$ cat config.mk
export PLATFORM = asap7
export DESIGN_NAME = regfile_wb_arbiter
export DESIGN_NICKNAME = d
export VERILOG_FILES = /design/src/rtl/regfile_wb_arbiter_pkg.sv /design/src/rtl/regfile_wb_arbiter_rr_arbiter2.sv /design/src/rtl/regfile_wb_arbiter.sv
export SDC_FILE = /design/constraint.sdc
export NUM_CORES = 1
export LEC_CHECK = 0
export BUFFER_PORTS_ARGS = -buffer_cell BUFx2_ASAP7_75t_R
export CAP_MARGIN = 40
export CORE_MARGIN = 1
export CORE_UTILIZATION = 44
export CORNER = BC
export DETAILED_ROUTE_END_ITERATION = 8
export MAX_ROUTING_LAYER = M5
export PLACE_DENSITY = 0.76
export SYNTH_ARGS = -nofsm -noshare
export SYNTH_HDL_FRONTEND = slang
export SYNTH_SLANG_ARGS = --single-unit
$ cat constraint.sdc
# times in ps, capacitances in fF
create_clock -name clk -period 170 [get_ports clk]
set_input_delay 34 -clock clk [delete_from_list [all_inputs] [get_ports clk]]
set_output_delay 34 -clock clk [all_outputs]
set_load 2 [all_outputs]
$ cat src/rtl/regfile_wb_arbiter_pkg.sv
// Shared types and sizes for the register-file write-back path.
package regfile_pkg;

  localparam int unsigned XLEN     = 32;
  localparam int unsigned AW       = 5;
  localparam int unsigned NUM_REGS = 2 ** AW;
  localparam int unsigned REG_ZERO = 0;

  typedef enum logic {
    REQ_ALU = 1'b0,
    REQ_LSU = 1'b1
  } wb_req_e;

endpackage

$ cat src/rtl/regfile_wb_arbiter_rr_arbiter2.sv
// Two-way write-back grant logic with last-grant pointer.
// Policy: round-robin with RF_WB_ARB_RR_EN, else fixed LSU-over-ALU priority.
module rr_arbiter2
  import regfile_pkg::*;
(
  input  logic    clk,
  input  logic    rst_n,
  input  logic    i_req_alu,
  input  logic    i_req_lsu,
  output logic    o_gnt_alu,
  output logic    o_gnt_lsu,
  output wb_req_e o_last
);

  wb_req_e r_last;
  logic    w_alu_wins;

  always_comb begin
`ifdef RF_WB_ARB_RR_EN
    w_alu_wins = (r_last == REQ_LSU);
`else
    w_alu_wins = 1'b0;
`endif
    o_gnt_alu = i_req_alu & (~i_req_lsu | w_alu_wins);
    o_gnt_lsu = i_req_lsu & ~o_gnt_alu;
  end

  // A grant always completes a transfer, so the pointer moves on any grant.
  always_ff @(posedge clk or negedge rst_n) begin
    if (!rst_n) begin
      r_last <= REQ_LSU;
    end else if (o_gnt_alu || o_gnt_lsu) begin
      r_last <= o_gnt_lsu ? REQ_LSU : REQ_ALU;
    end
  end

  assign o_last = r_last;

endmodule

$ cat src/rtl/regfile_wb_arbiter.sv
// Write-back arbiter for the register-file write port plus pending-write scoreboard.
// Arbitration policy selected by macro RF_WB_ARB_RR_EN (see rr_arbiter2).
module regfile_wb_arbiter
  import regfile_pkg::*;
#(
  parameter int unsigned XLEN = regfile_pkg::XLEN,
  parameter int unsigned AW   = regfile_pkg::AW
) (
  input  logic                 clk,
  input  logic                 rst_n,
  input  logic                 alu_wb_valid,
  output logic                 alu_wb_ready,
  input  logic [AW-1:0]        alu_wb_addr,
  input  logic [XLEN-1:0]      alu_wb_data,
  input  logic                 lsu_wb_valid,
  output logic                 lsu_wb_ready,
  input  logic [AW-1:0]        lsu_wb_addr,
  input  logic [XLEN-1:0]      lsu_wb_data,
  input  logic                 issue_valid,
  input  logic [AW-1:0]        issue_rd,
  output logic [(2**AW)-1:0]   busy,
  output logic                 write_en,
  output logic [AW-1:0]        write_address_0,
  output logic [XLEN-1:0]      write_data,
  output logic                 last_grant
);

  localparam logic [AW-1:0] ZERO_ADDR = AW'(REG_ZERO);

  logic                w_gnt_alu;
  logic                w_gnt_lsu;
  wb_req_e             w_last;
  logic                w_xfer;
  logic [AW-1:0]       w_addr;
  logic [XLEN-1:0]     w_data;
  logic [(2**AW)-1:0]  w_busy_nxt;

  logic                r_write_en;
  logic [AW-1:0]       r_waddr;
  logic [XLEN-1:0]     r_wdata;
  logic [(2**AW)-1:0]  r_busy;

  rr_arbiter2 u_arb (
    .clk       (clk),
    .rst_n     (rst_n),
    .i_req_alu (alu_wb_valid),
    .i_req_lsu (lsu_wb_valid),
    .o_gnt_alu (w_gnt_alu),
    .o_gnt_lsu (w_gnt_lsu),
    .o_last    (w_last)
  );

  always_comb begin
    w_xfer = w_gnt_alu | w_gnt_lsu;
    w_addr = w_gnt_lsu ? lsu_wb_addr : alu_wb_addr;
    w_data = w_gnt_lsu ? lsu_wb_data : alu_wb_data;
  end

  always_ff @(posedge clk or negedge rst_n) begin
    if (!rst_n) begin
      r_write_en <= 1'b0;
      r_waddr    <= '0;
      r_wdata    <= '0;
    end else begin
      r_write_en <= w_xfer && (w_addr != ZERO_ADDR);
      if (w_xfer) begin
        r_waddr <= w_addr;
        r_wdata <= w_data;
      end
    end
  end

  // Clear before set so a same-cycle issue to the written register keeps it busy.
  always_comb begin
    w_busy_nxt = r_busy;
    if (r_write_en) begin
      w_busy_nxt[r_waddr] = 1'b0;
    end
    if (issue_valid && (issue_rd != ZERO_ADDR)) begin
      w_busy_nxt[issue_rd] = 1'b1;
    end
    w_busy_nxt[0] = 1'b0;
  end

  always_ff @(posedge clk or negedge rst_n) begin
    if (!rst_n) begin
      r_busy <= '0;
    end else begin
      r_busy <= w_busy_nxt;
    end
  end

  assign alu_wb_ready    = w_gnt_alu;
  assign lsu_wb_ready    = w_gnt_lsu;
  assign write_en        = r_write_en;
  assign write_address_0 = r_waddr;
  assign write_data      = r_wdata;
  assign busy            = r_busy;
  assign last_grant      = w_last;

endmodule

### After elaboration in Yosys (flattened, before gate mapping)

Index checks and enable logic that the tools add are counted.

* flip-flop bits (word level): 70
* input port bits: 84

* muxes and demuxes: 9
* $lt $le $gt $ge: 4
* reductions and logical operators: 7
* bitwise operators: 8

Operators with widths (number)
* $mux W32: 3
* $and A32 B32 Y32: 1
* $not A32 Y32: 1
* $or A32 B32 Y32: 1
* $lt A5 B6 Y1 const B: 2
* $demux W1 S5: 2
* $ge A5 B1 Y1 const B: 2
* $reduce_bool A5 Y1: 2
* $mux W5: 1
* $logic_and A1 B1 Y1: 4
* $mux W1: 3
* $and A1 B1 Y1: 2
* $not A1 Y1: 2
* $logic_or A1 B1 Y1: 1
* $or A1 B1 Y1: 1

### Longest topological paths before layout

Gate-level depths: netlist of the first run.

* depth after elaboration: 9
* depth in mapped cells: 5
* depth with buffers taken out: 4

### By module

Synthesis of the first run repeated with hierarchy kept, for this count alone.

* cells, all modules: 421
* area total of the unflattened synthesis: 55.929 µm²

By module, submodules not included
* regfile_wb_arbiter: area each 55.069 µm², cells an instance 414, times used 1
* rr_arbiter2: area each 0.860 µm², cells an instance 7, times used 1

### Least setup slack after synthesis of the first run

Ideal clock, no wire load.

* path kind: reg-to-reg
* start point: register r_waddr[0], in the netlist write_address_0[0]
* end point: register r_busy[1], in the netlist busy[1]
* buffers on the path: 1
* setup time: 7.0 ps
* arrival: 130.9 ps
* setup slack: 32.1 ps
* cell stages (with the launch flop): 6
* clock period less this slack: 137.9 ps
* cells stage by stage: DFFASRHQNx1 INVx3 AND3x1 BUFx6f AND4x1 OAI22x1

* longest elaborated chain between the ends: 9
* elaborated cells between the ends (all ways): 10

Ends and longest elaborated chain
* start, declared: RTL line regfile_wb_arbiter.sv:39 `logic [AW-1:0] r_waddr;`
* start signal, assigned: RTL line regfile_wb_arbiter.sv:67 `r_waddr <= w_addr;`
* $lt A5 B6 Y1 (not written as such) / $ge A5 B1 Y1 (equally long branches): RTL line regfile_wb_arbiter.sv:77 `w_busy_nxt[r_waddr] = 1'b0;`
* $logic_and A1 B1 Y1 (not written as such): RTL line regfile_wb_arbiter.sv:77
* $mux W1 (not written as such): RTL line regfile_wb_arbiter.sv:77
* $demux W1 S5 *: RTL line regfile_wb_arbiter.sv:77
* $not A32 Y32 (no source line) *
* $and A32 B32 Y32 (no source line) *
* $mux W32 *: RTL line regfile_wb_arbiter.sv:76 `if (r_write_en) begin`
* $or A32 B32 Y32 (no source line)
* $mux W32 *: RTL line regfile_wb_arbiter.sv:79 `if (issue_valid && (issue_rd != ZERO_ADDR)) begin`
* named net w_busy_nxt[1]: RTL line regfile_wb_arbiter.sv:36 `logic [(2**AW)-1:0] w_busy_nxt;`
* end signal, assigned: RTL line regfile_wb_arbiter.sv:89 `r_busy <= w_busy_nxt;`
* end, declared: RTL line regfile_wb_arbiter.sv:41 `logic [(2**AW)-1:0] r_busy;`

Mark *: on every way through the listed nets, which the timed path passes. The rest lies on a longest branch.
A chain may end at the register's enable or synchronous reset.

### Worst setup path in the final report of the first run

* start point: register r_waddr[2], in the netlist write_address_0[2]
* end point: output write_address_0[2]

RTL lines
* end, declared: RTL line regfile_wb_arbiter.sv:23 `output logic [AW-1:0] write_address_0,`

No word-level cell between the ends.

==> flow_summary.ini, run 1 <==
[setup_path]
endpoint_kind = primary output
cp.buffers_inverters = 2
slowest_stage = DFFASRHQNx1
critPathLaunch = write_address_0[2]
cp_top_family = flip-flops
critical_path_class = flop to primary output
worstPathCellList = INVx4, BUFx6f
path_max_fanout = 4
cp_data_arrival_time_ps = 131
reg2reg_from = write_address_0[1]
start_kind = flop
cp.required_ps = 136
cpPeakStageDelay_ps = 58

[layout]
fin_nets = 764
utilization = 0.617
final_common_cell = BUFx2
drive_above_1_share = 0.448
final_cell_mix = 192 x BUFx2, 73 x INVx1, 70 x DFFASRHQNx1, 70 x TIEHIx1, 46 x OR3x1
area.growth.synth_to_final_pct = 36.9
diodes = 0
stdcell_count = 767
postLayoutCellArea_um2 = 76.3

[clock_tree]
cts_buffers = 9
clkSlewWorstSetupHoldPaths_ps = 18
htree_num_levels = 3
clock_latency_ps = 47
clockBufferDepth = 2
cts_sinks = 70
root_buffer = BUFx4
cts_tree = done

[outcome]
status = finished clean

[power_and_ir_drop]
p_int_w = 0.00137
p_sw_w = 0.000685
powerDensity_nw_per_um2 = 27000
power.leakage_nw = 37.7
swShare = 0.333
clkPwrFrac = 0.252
pwr-share-comb = 0.350
peakVddDrop_mv = 17.6
pwr-share-seq = 0.399

[timing]
relSlewSlack = 0.766
period_needed_ps = 165
setup-violations-final = 0
worst_slew_pin_slew_ps = 74.9
finalSetupTns_ps = 0
hold_violations = 0
finClkSkew_ps = 3.05
period_share = 0.971
hold_ws_ps = 2.55
clock.fmax_mhz = 6060
drv_slew = 0

[grt]
grt_max_degree = 40
grt_pass1_vias = 4529
track_usage = 0.126
overflow = 0
grt_pass1_wl_mm = 2.19

[synth]
synthDistinctLibCells = 25
ys_ff_latch = 70
avgSynthCellArea_um2 = 0.133
yosysTopAreaCell = DFFASRHQNx1
yosysTopAreaCellShare = 0.476
synth-seq-area-share = 0.476
ys_top_cells_by_area = DFFASRHQNx1 48%, OR3x1 7.2%, OA21x2 6.6%, AND2x2 5.8%, INVx1 5.7%
syn_area_um2 = 55.7
yosys_warnings = 1
async_flop_share = 1.00
ys.flop_type = DFFASRHQNx1
synthCells = 419

[die]
core-area_um2 = 124
row_count = 41
dieArea_um2 = 176
die_w_um = 13.3
die_y_um = 13.3
floorplan.initialDensity = 0.450
io-pin-count = 157

[routing]
drc = 0
via_per_inst = 6.03
routedWlPerCell_um = 1.78
antenna_left = 0
drtPass1Iterations = 3
routed_wirelength_mm = 1.37
drt_iter0_drc = 83
vias = 4624

[placement]
dp_cells = 706
dpl.hpwl_mm = 1.04
gp_congestion = 0.592
port_buffers = 155
placed_area_um2 = 70.8

[worst_hold_path]
worstHoldPathType = primary input to async pin

[run]
cap_violations = 0
[metrics by stage]
stage | setup slack, ps | power, W
4_1_cts | 0.0888 | 0.00206
5_1_grt | -0.0868 | 0.00213
3_5_place_dp | 20.8 | 0.00153
2_1_floorplan | 32.1 | 0.00129
3_3_place_gp | 23.7 | 0.00152
6_report | 4.88 | 0.00206
[logic make-up (layout without fill, tap and decap cells)]
group                  after synthesis  count (layout)  share of synthesized area
other                                2              71                    0.00157
DFF                                 70              70                      0.476
and+or+nand+nor                    141             141                      0.225
AOI/OAI and AO/OA                   99              99                      0.184
buffers and inverters              107             304                      0.113
[state kept, by name, indices dropped and copies added, names as in the netlist]
register / cells
busy: 31
write_en: 1
u_arb.o_last: 1
write_data: 32
write_address_0: 5
[what timing repair did]
item,4_1_cts,5_1_grt
pin swaps,0,0
endpoints found under the setup margin,3,3
endpoints found under the hold margin,44,4
setup buffers,3,4
hold buffers,34,4
resized for setup,0,3
[worst register-to-register path: cells and delay by family, from the launching register on]
family / cells / stage delay, ps
AOI/OAI and AO/OA: 1 / 10
and+or+nand+nor: 2 / 67
buffers and inverters: 1 / 18
DFF: 1 / 52
[Yosys cell counts (7+ instances only)]
cell type / instances
AND2x2: 37
AND3x1: 15
AO21x1: 30
AOI21x1: 8
BUFx2: 14
BUFx3: 7
BUFx6f: 7
DFFASRHQNx1: 70
INVx1: 73
NOR2x1: 36
OA21x2: 36
OAI21x1: 20
OR3x1: 46
[worst paths after layout]
path / slack [ps] / depth (start not counted) / to
worst min register to register: 42 / 1 / busy[1]
worst max register to register: 18 / 4 / busy[1]
max in group asynchronous: 118 / 3 / write_data[26]
min in group clk: 11 / 3 / write_data[13]
worst max-delay path: 5 / 2 / write_address_0[2]
worst min-delay path: 3 / 2 / write_address_0[3]
[routing by layer]
layer | vias to the layer above | track usage | routed length (um)
M7 | - | - | 0
M6 | 0 | - | 0
M5 | 0 | 0.0354 | 66
M4 | 80 | 0.0488 | 163
M3 | 340 | 0.181 | 632
M2 | 2424 | 0.212 | 505
M1 | 1780 | - | -
[cell type report]
type / instances / area, um^2
Clock buffer: 13 / 1.79
Clock inverter: 3 / 0.262
Fill cell: 630 / 47.4
Inverter: 79 / 3.65
Multi-Input combinational cell: 240 / 22.8
Sequential cell: 70 / 26.5
Tap cell: 82 / 2.39
Tie cell: 71 / 3.11
Timing Repair Buffer: 209 / 15.8
[power groups by stage]
| stage | Clock, W | Combinational, W | Sequential, W |
|---|---|---|---|
| 2_1_floorplan | 0 | 0.000471 | 0.000816 |
| 3_3_place_gp | 0 | 0.000679 | 0.000838 |
| 3_5_place_dp | 0 | 0.000688 | 0.000840 |
| 4_1_cts | 0.000520 | 0.000714 | 0.000821 |
| 5_1_grt | 0.000541 | 0.000757 | 0.000828 |
| 6_report | 0.000517 | 0.000719 | 0.000820 |
Note: power is estimated with default switching activity, not from simulation.
==> run 2, diff against run 1 <==
--- a/config.mk
+++ b/config.mk
@@ -17,2 +17,4 @@
 export SYNTH_HDL_FRONTEND = slang
+export SYNTH_HIERARCHICAL = 1
+export SYNTH_MINIMUM_KEEP_SIZE = 0
 export SYNTH_SLANG_ARGS = --single-unit
==> constraint.sdc (replaced) <==
# times in ps, capacitances in fF
create_clock -name clk -period 170 [get_ports clk]
set_input_delay 17 -clock clk [delete_from_list [all_inputs] [get_ports clk]]
set_output_delay 17 -clock clk [all_outputs]
set_load 2 [all_outputs]
==> run 2 against run 1 <==
  * Register-to-register slack improved by 2 ps
  * Highest routed layer unchanged
  * Synthesized cell count rose by 0.48%
  * Total power fell by 0.66%
==> flow_summary.ini, run 2 <==
[layout]
ff_latch_area_um2 = 26.5
nFillCells = 632
fin_nets = 812
area.growth.synth_to_final_pct = 42.3
multi_input_area_um2 = 22.9
postLayoutCellArea_um2 = 79.6
final_common_cell = BUFx2
drive_above_1_share = 0.484
largest_register_ffs = 32
final_cell_mix = 244 x BUFx2, 72 x INVx1, 70 x DFFASRHQNx1, 70 x TIEHIx1, 45 x OR3x1
diodes = 0
stdcell_count = 815

[power_and_ir_drop]
clkPwrFrac = 0.216
peakVddDrop_mv = 15.0
p_sw_w = 0.000676
p_int_w = 0.00137
power.leakage_nw = 39.9
pwr-share-seq = 0.410
swShare = 0.331
pwr-share-comb = 0.374
powerDensity_nw_per_um2 = 25700

[grt]
gr-usage-m4 = 0.0414
track_usage = 0.128
grt_pass1_wl_mm = 2.24
grt_pass1_vias = 4752
grt_max_degree = 43
top_usage_layer = M2
grtUsagem2 = 0.208
overflow = 0
grt_use_m3 = 0.198

[die]
io-pin-count = 157
row_count = 41
dieArea_um2 = 176
floorplan.initialDensity = 0.450
die_y_um = 13.3
die_w_um = 13.3
core-area_um2 = 124

[routing]
via_per_inst = 6.02
antenna_left = 0
routedWlPerCell_um = 1.72
drc = 0
drt_iter0_drc = 69
drtPass1Iterations = 4
vias = 4905
routed_wirelength_mm = 1.40

[timing]
finClkSkew_ps = 2.50
clock.fmax_mhz = 6270
relSlewSlack = 0.763
period_share = 0.938
worst_slew_pin_slew_ps = 75.8
rsz0062_at_grt = false
drv_slew = 0
hold_ws_ps = 1.72
finalSetupTns_ps = 0
period_needed_ps = 159
hold_violations = 0
setup-violations-final = 0

[placement]
dpl.hpwl_mm = 1.04
dp_cells = 708
placed_area_um2 = 71.1
gp_congestion = 0.607
port_buffers = 155

[clock_tree]
clock_latency_ps = 46
root_buffer = BUFx4
clkSlewWorstSetupHoldPaths_ps = 17
cts_buffers = 9
cts_tree = done
clockBufferDepth = 2
cts_repair_resize_count = 0
cts_sinks = 70
htree_num_levels = 3

[setup_path]
critical_path_class = flop to primary output
start_kind = flop
cp_data_arrival_time_ps = 142
endpoint_kind = primary output
cp.required_ps = 153
path_max_fanout = 6

[synth]
yosysTopAreaCellShare = 0.474
synthTopCellsByCount = 72 x INVx1, 70 x DFFASRHQNx1, 45 x OR3x1
ys.flop_type = DFFASRHQNx1
synthDistinctLibCells = 26
synthCells = 421
yosys_warnings = 33
synth-seq-area-share = 0.474
avgSynthCellArea_um2 = 0.133
ys_ff_latch = 70
syn_area_um2 = 55.9
async_flop_share = 1.00
yosysTopAreaCell = DFFASRHQNx1
ys_top_cells_by_area = DFFASRHQNx1 47%, OR3x1 7.0%, OA21x2 6.4%, INVx1 5.6%, AND2x2 5.5%
yosysMostFrequentCell = INVx1

[outcome]
status = finished clean

[worst_hold_path]
worstHoldPathType = primary input to flop

[run]
cap_violations = 0
[run 2: cell count changes in the layout (fill, tap and decap cells not counted), moves of 2 or more]
cell    before  now
AND2x2      37   35
BUFx12       3    0
BUFx2      192  244
BUFx3       12   10
BUFx8        1    3
INVx2        1    3
INVx3        3    5
INVx4        5    0
[run 2: through the flow]
| stage | util | worst slack (ps) | power [W] |
|---|---|---|---|
| 2_1_floorplan | - | 32.1 | 0.00132 |
| 3_3_place_gp | 0.572 | 19.0 | 0.00155 |
| 3_5_place_dp | 0.572 | 17.7 | 0.00157 |
| 4_1_cts | 0.635 | 2.45 | 0.00204 |
| 5_1_grt | 0.640 | 5.79 | 0.00211 |
| 6_report | 0.640 | 10.5 | 0.00204 |
[run 2: power groups by stage]
stage	logic, W	clock network [W]	registers, W
final	0.000765	0.000442	0.000837
after global routing	0.000802	0.000463	0.000845
after CTS	0.000754	0.000444	0.000841
after detailed placement	0.000711	0	0.000854
after global placement	0.000701	0	0.000853
after floorplan	0.000488	0	0.000831
[run 2: metal layers]
layer / vias to the layer above / wire (um) / part of all wire
M3: 387 / 674 / 0.48
M5: 0 / 59 / 0.042
M7: - / 0 / 0
M2: 2557 / 491 / 0.35
M4: 84 / 178 / 0.13
M6: 0 / 0 / 0
M1: 1877 / - / -
[run 2: final cells by class]
class,count,share of cell area
clock buffers,16,0.0218
inverters,80,0.0464
multi-input cells,240,0.287
flip-flops and latches,70,0.333
well taps,82,0.0300
tie cells,71,0.0390
repair buffers,256,0.242
[run 2: worst paths after layout]
path | start | to | slack [ps] | cells past startpoint
hold / removal | alu_wb_data[31] | write_data[31] | 2 | 3
max in group asynchronous | rst_n | u_arb/o_last | 127 | 4
setup reg to reg | write_address_0[1] | busy[3] | 20 | 4
setup / recovery | write_address_0[3] | write_address_0[3] | 11 | 2
hold reg to reg | busy[3] | busy[3] | 40 | 1
min in group asynchronous | rst_n | write_data[10] | 8 | 4
[run 2: cells by family (layout without fill, tap and decap cells)]
group                  count (synthesis)  in the layout  share of synthesized area
other                                  3             71                    0.00235
AND/OR/NAND/NOR                      140            140                      0.224
buffers and inverters                108            352                      0.114
flip-flops                            70             70                      0.474
AO/OA/AOI/OAI                        100            100                      0.185
[run 2: repair_timing]
item / 4_1_cts / 5_1_grt
endpoints found under the setup margin: 0 / 3
setup buffers: 0 / 6
hold buffers: 85 / 0
endpoints found under the hold margin: 58 / 0
[run 2: worst max-delay path: stages, from the launching register on]
cell,delay [ps]
DFFASRHQNx1,58
INVx2,19
BUFx2,19
==> run 3, diff against run 2 <==
Settings changed: CORE_MARGIN 1 to 0.5.
==> run 3 against run 2 <==
  * Worst setup slack better by 4.1 ps
  * Flip-flop and latch count stayed put
  * Non-clock buffer count is 3 higher
  * Critical endpoint is now write_address_0[2]
  * Critical path type unchanged
  * Register-to-register slack hardly changed
  * Design area hardly changed
  * Sequential share of layout area hardly changed
  * Largest power group unchanged
  * First-iteration DRC count is 2.9% lower
  * Global-route usage is 1.7 points higher
  * Hold slack worse by 0.95 ps
  * Clock power is 2% lower
==> flow_summary.ini, run 3 (synthesized netlist as in run 2, its figures left out) <==
[outcome]
status = finished clean

[grt]
grt_max_degree = 40
overflow = 0
grt_pass1_wl_mm = 2.13
grt_pass1_vias = 4753
track_usage = 0.145

[power_and_ir_drop]
swShare = 0.346
powerDensity_nw_per_um2 = 25500
peakVddDrop_mv = 13.9
p_sw_w = 0.000701
p_int_w = 0.00133
clkPwrFrac = 0.212
pwr-share-seq = 0.412
power.leakage_nw = 39.9
pwr-share-comb = 0.376

[clock_tree]
root_buffer = BUFx4
cts_tree = done
htree_num_levels = 3
clkSlewWorstSetupHoldPaths_ps = 19
clockBufferDepth = 2
cts_buffers = 9
clock_latency_ps = 47
cts_sinks = 70

[timing]
worst_slew_pin_slew_ps = 75.6
clock.fmax_mhz = 6430
setup-violations-final = 0
finClkSkew_ps = 2.77
setup_ws_ps = 14.6
rsz0062_at_grt = false
relSlewSlack = 0.764
hold_violations = 0
period_needed_ps = 155
period_share = 0.914
finalSetupTns_ps = 0
drv_slew = 0

[placement]
port_buffers = 155
dp_slack_ps = 17.8
gp_congestion = 0.602
dpl.hpwl_um = 941
placed_area_um2 = 70.9

[layout]
final_cell_mix = 244 x BUFx2, 72 x INVx1, 70 x DFFASRHQNx1, 70 x TIEHIx1, 45 x OR3x1
postLayoutCellArea_um2 = 79.7
fin_nets = 815
diodes = 0
final_common_cell = BUFx2
ff_latch_area_um2 = 26.5
area.growth.synth_to_final_pct = 42.4
multi_input_area_um2 = 22.9
largest_register_ffs = 32
drive_above_1_share = 0.486
nFillCells = 624

[setup_path]
r2r_cells = 4
endpoint_kind = primary output
critical_path_class = flop to primary output
cp_data_arrival_time_ps = 138
reg2reg_from = write_address_0[1]
r2r_slack_ps = 19
critPathLaunch = write_address_0[2]
path_max_fanout = 5
crit_path_end = write_address_0[2]
start_kind = flop
cp.required_ps = 153
r2r-end = busy[3]

[die]
io-pin-count = 157
die_y_um = 12.3
die_w_um = 12.3
row_count = 41
floorplan.initialDensity = 0.450
dieArea_um2 = 151
core-area_um2 = 124

[routing]
wl_m2_um = 475
drt_iter0_drc = 67
routed_wirelength_mm = 1.32
antenna_left = 0
drtPass1Iterations = 3
wl_m3_um = 635
vias = 4777
dr_wl_m4_um = 153
via_per_inst = 5.84
drc = 0
routedWlPerCell_um = 1.61

[worst_hold_path]
worstHoldPathType = primary input to async pin

[run]
cap_violations = 0
[run 3: cell count changes in the layout (fill, tap and decap cells not counted)]
cell and delta:
BUFx8 -1, INVx4 +2, INVx3 +3, BUFx6f -1
[run 3: what timing repair did]
action	4_1_cts	5_1_grt
hold endpoints to repair	71	0
setup buffers	0	7
hold buffers	89	0
endpoints found under the setup margin	0	3
resized for setup	0	0
[run 3: layout make-up]
cell class              instances  area share
repair buffers                259       0.243
inverters                      80      0.0463
clock inverters                 5     0.00494
tie cells                      71      0.0390
well taps                      82      0.0300
flip-flops and latches         70       0.333
clock buffers                  11      0.0159
multi-input cells             240       0.287
[run 3: critical path, cell delays in order, from the launching register on]
cell and delay, ps:
DFFASRHQNx1 58, INVx3 15, BUFx2 18
[run 3: how the worst min path moves through the flow]
stage                 startpoint            to  slack (ps)  cells after the start
floorplan                  rst_n  u_arb/o_last          -9                      0
CTS                  issue_rd[0]      busy[29]         0.2                      3
finish                     rst_n  u_arb/o_last         0.8                      4
global placement    alu_wb_valid  u_arb/o_last          27                      2
detailed placement  alu_wb_valid  u_arb/o_last          27                      2
global route         issue_rd[0]      busy[21]         0.6                      3
[run 3: power by group through the flow]
| stage | Combinational [W] | Sequential, W | Clock (W) |
|---|---|---|---|
| after floorplan | 0.000488 | 0.000831 | 0 |
| after global placement | 0.000695 | 0.000853 | 0 |
| after detailed placement | 0.000703 | 0.000855 | 0 |
| after CTS | 0.000749 | 0.000840 | 0.000432 |
| after global routing | 0.000800 | 0.000843 | 0.000452 |
| final | 0.000763 | 0.000836 | 0.000431 |
[run 3: routing by layer]
metal / up-vias / share of wire / GRT usage
M1: 1883 / - / -
M2: 2468 / 0.36 / 0.250
M4: 64 / 0.12 / 0.0370
M6: 0 / 0 / -
M3: 362 / 0.48 / 0.220
M7: - / 0 / -
M5: 0 / 0.040 / 0.0411
[run 3: through the flow]
step            util  cells  hold WS (ps)  total power [W]
2_1_floorplan      -    489         -8.79          0.00132
3_3_place_gp   0.570    706          26.9          0.00155
3_5_place_dp   0.570    706          27.3          0.00156
4_1_cts        0.636    811         0.161          0.00202
5_1_grt        0.641    818         0.590          0.00209
6_report       0.641    818         0.762          0.00203
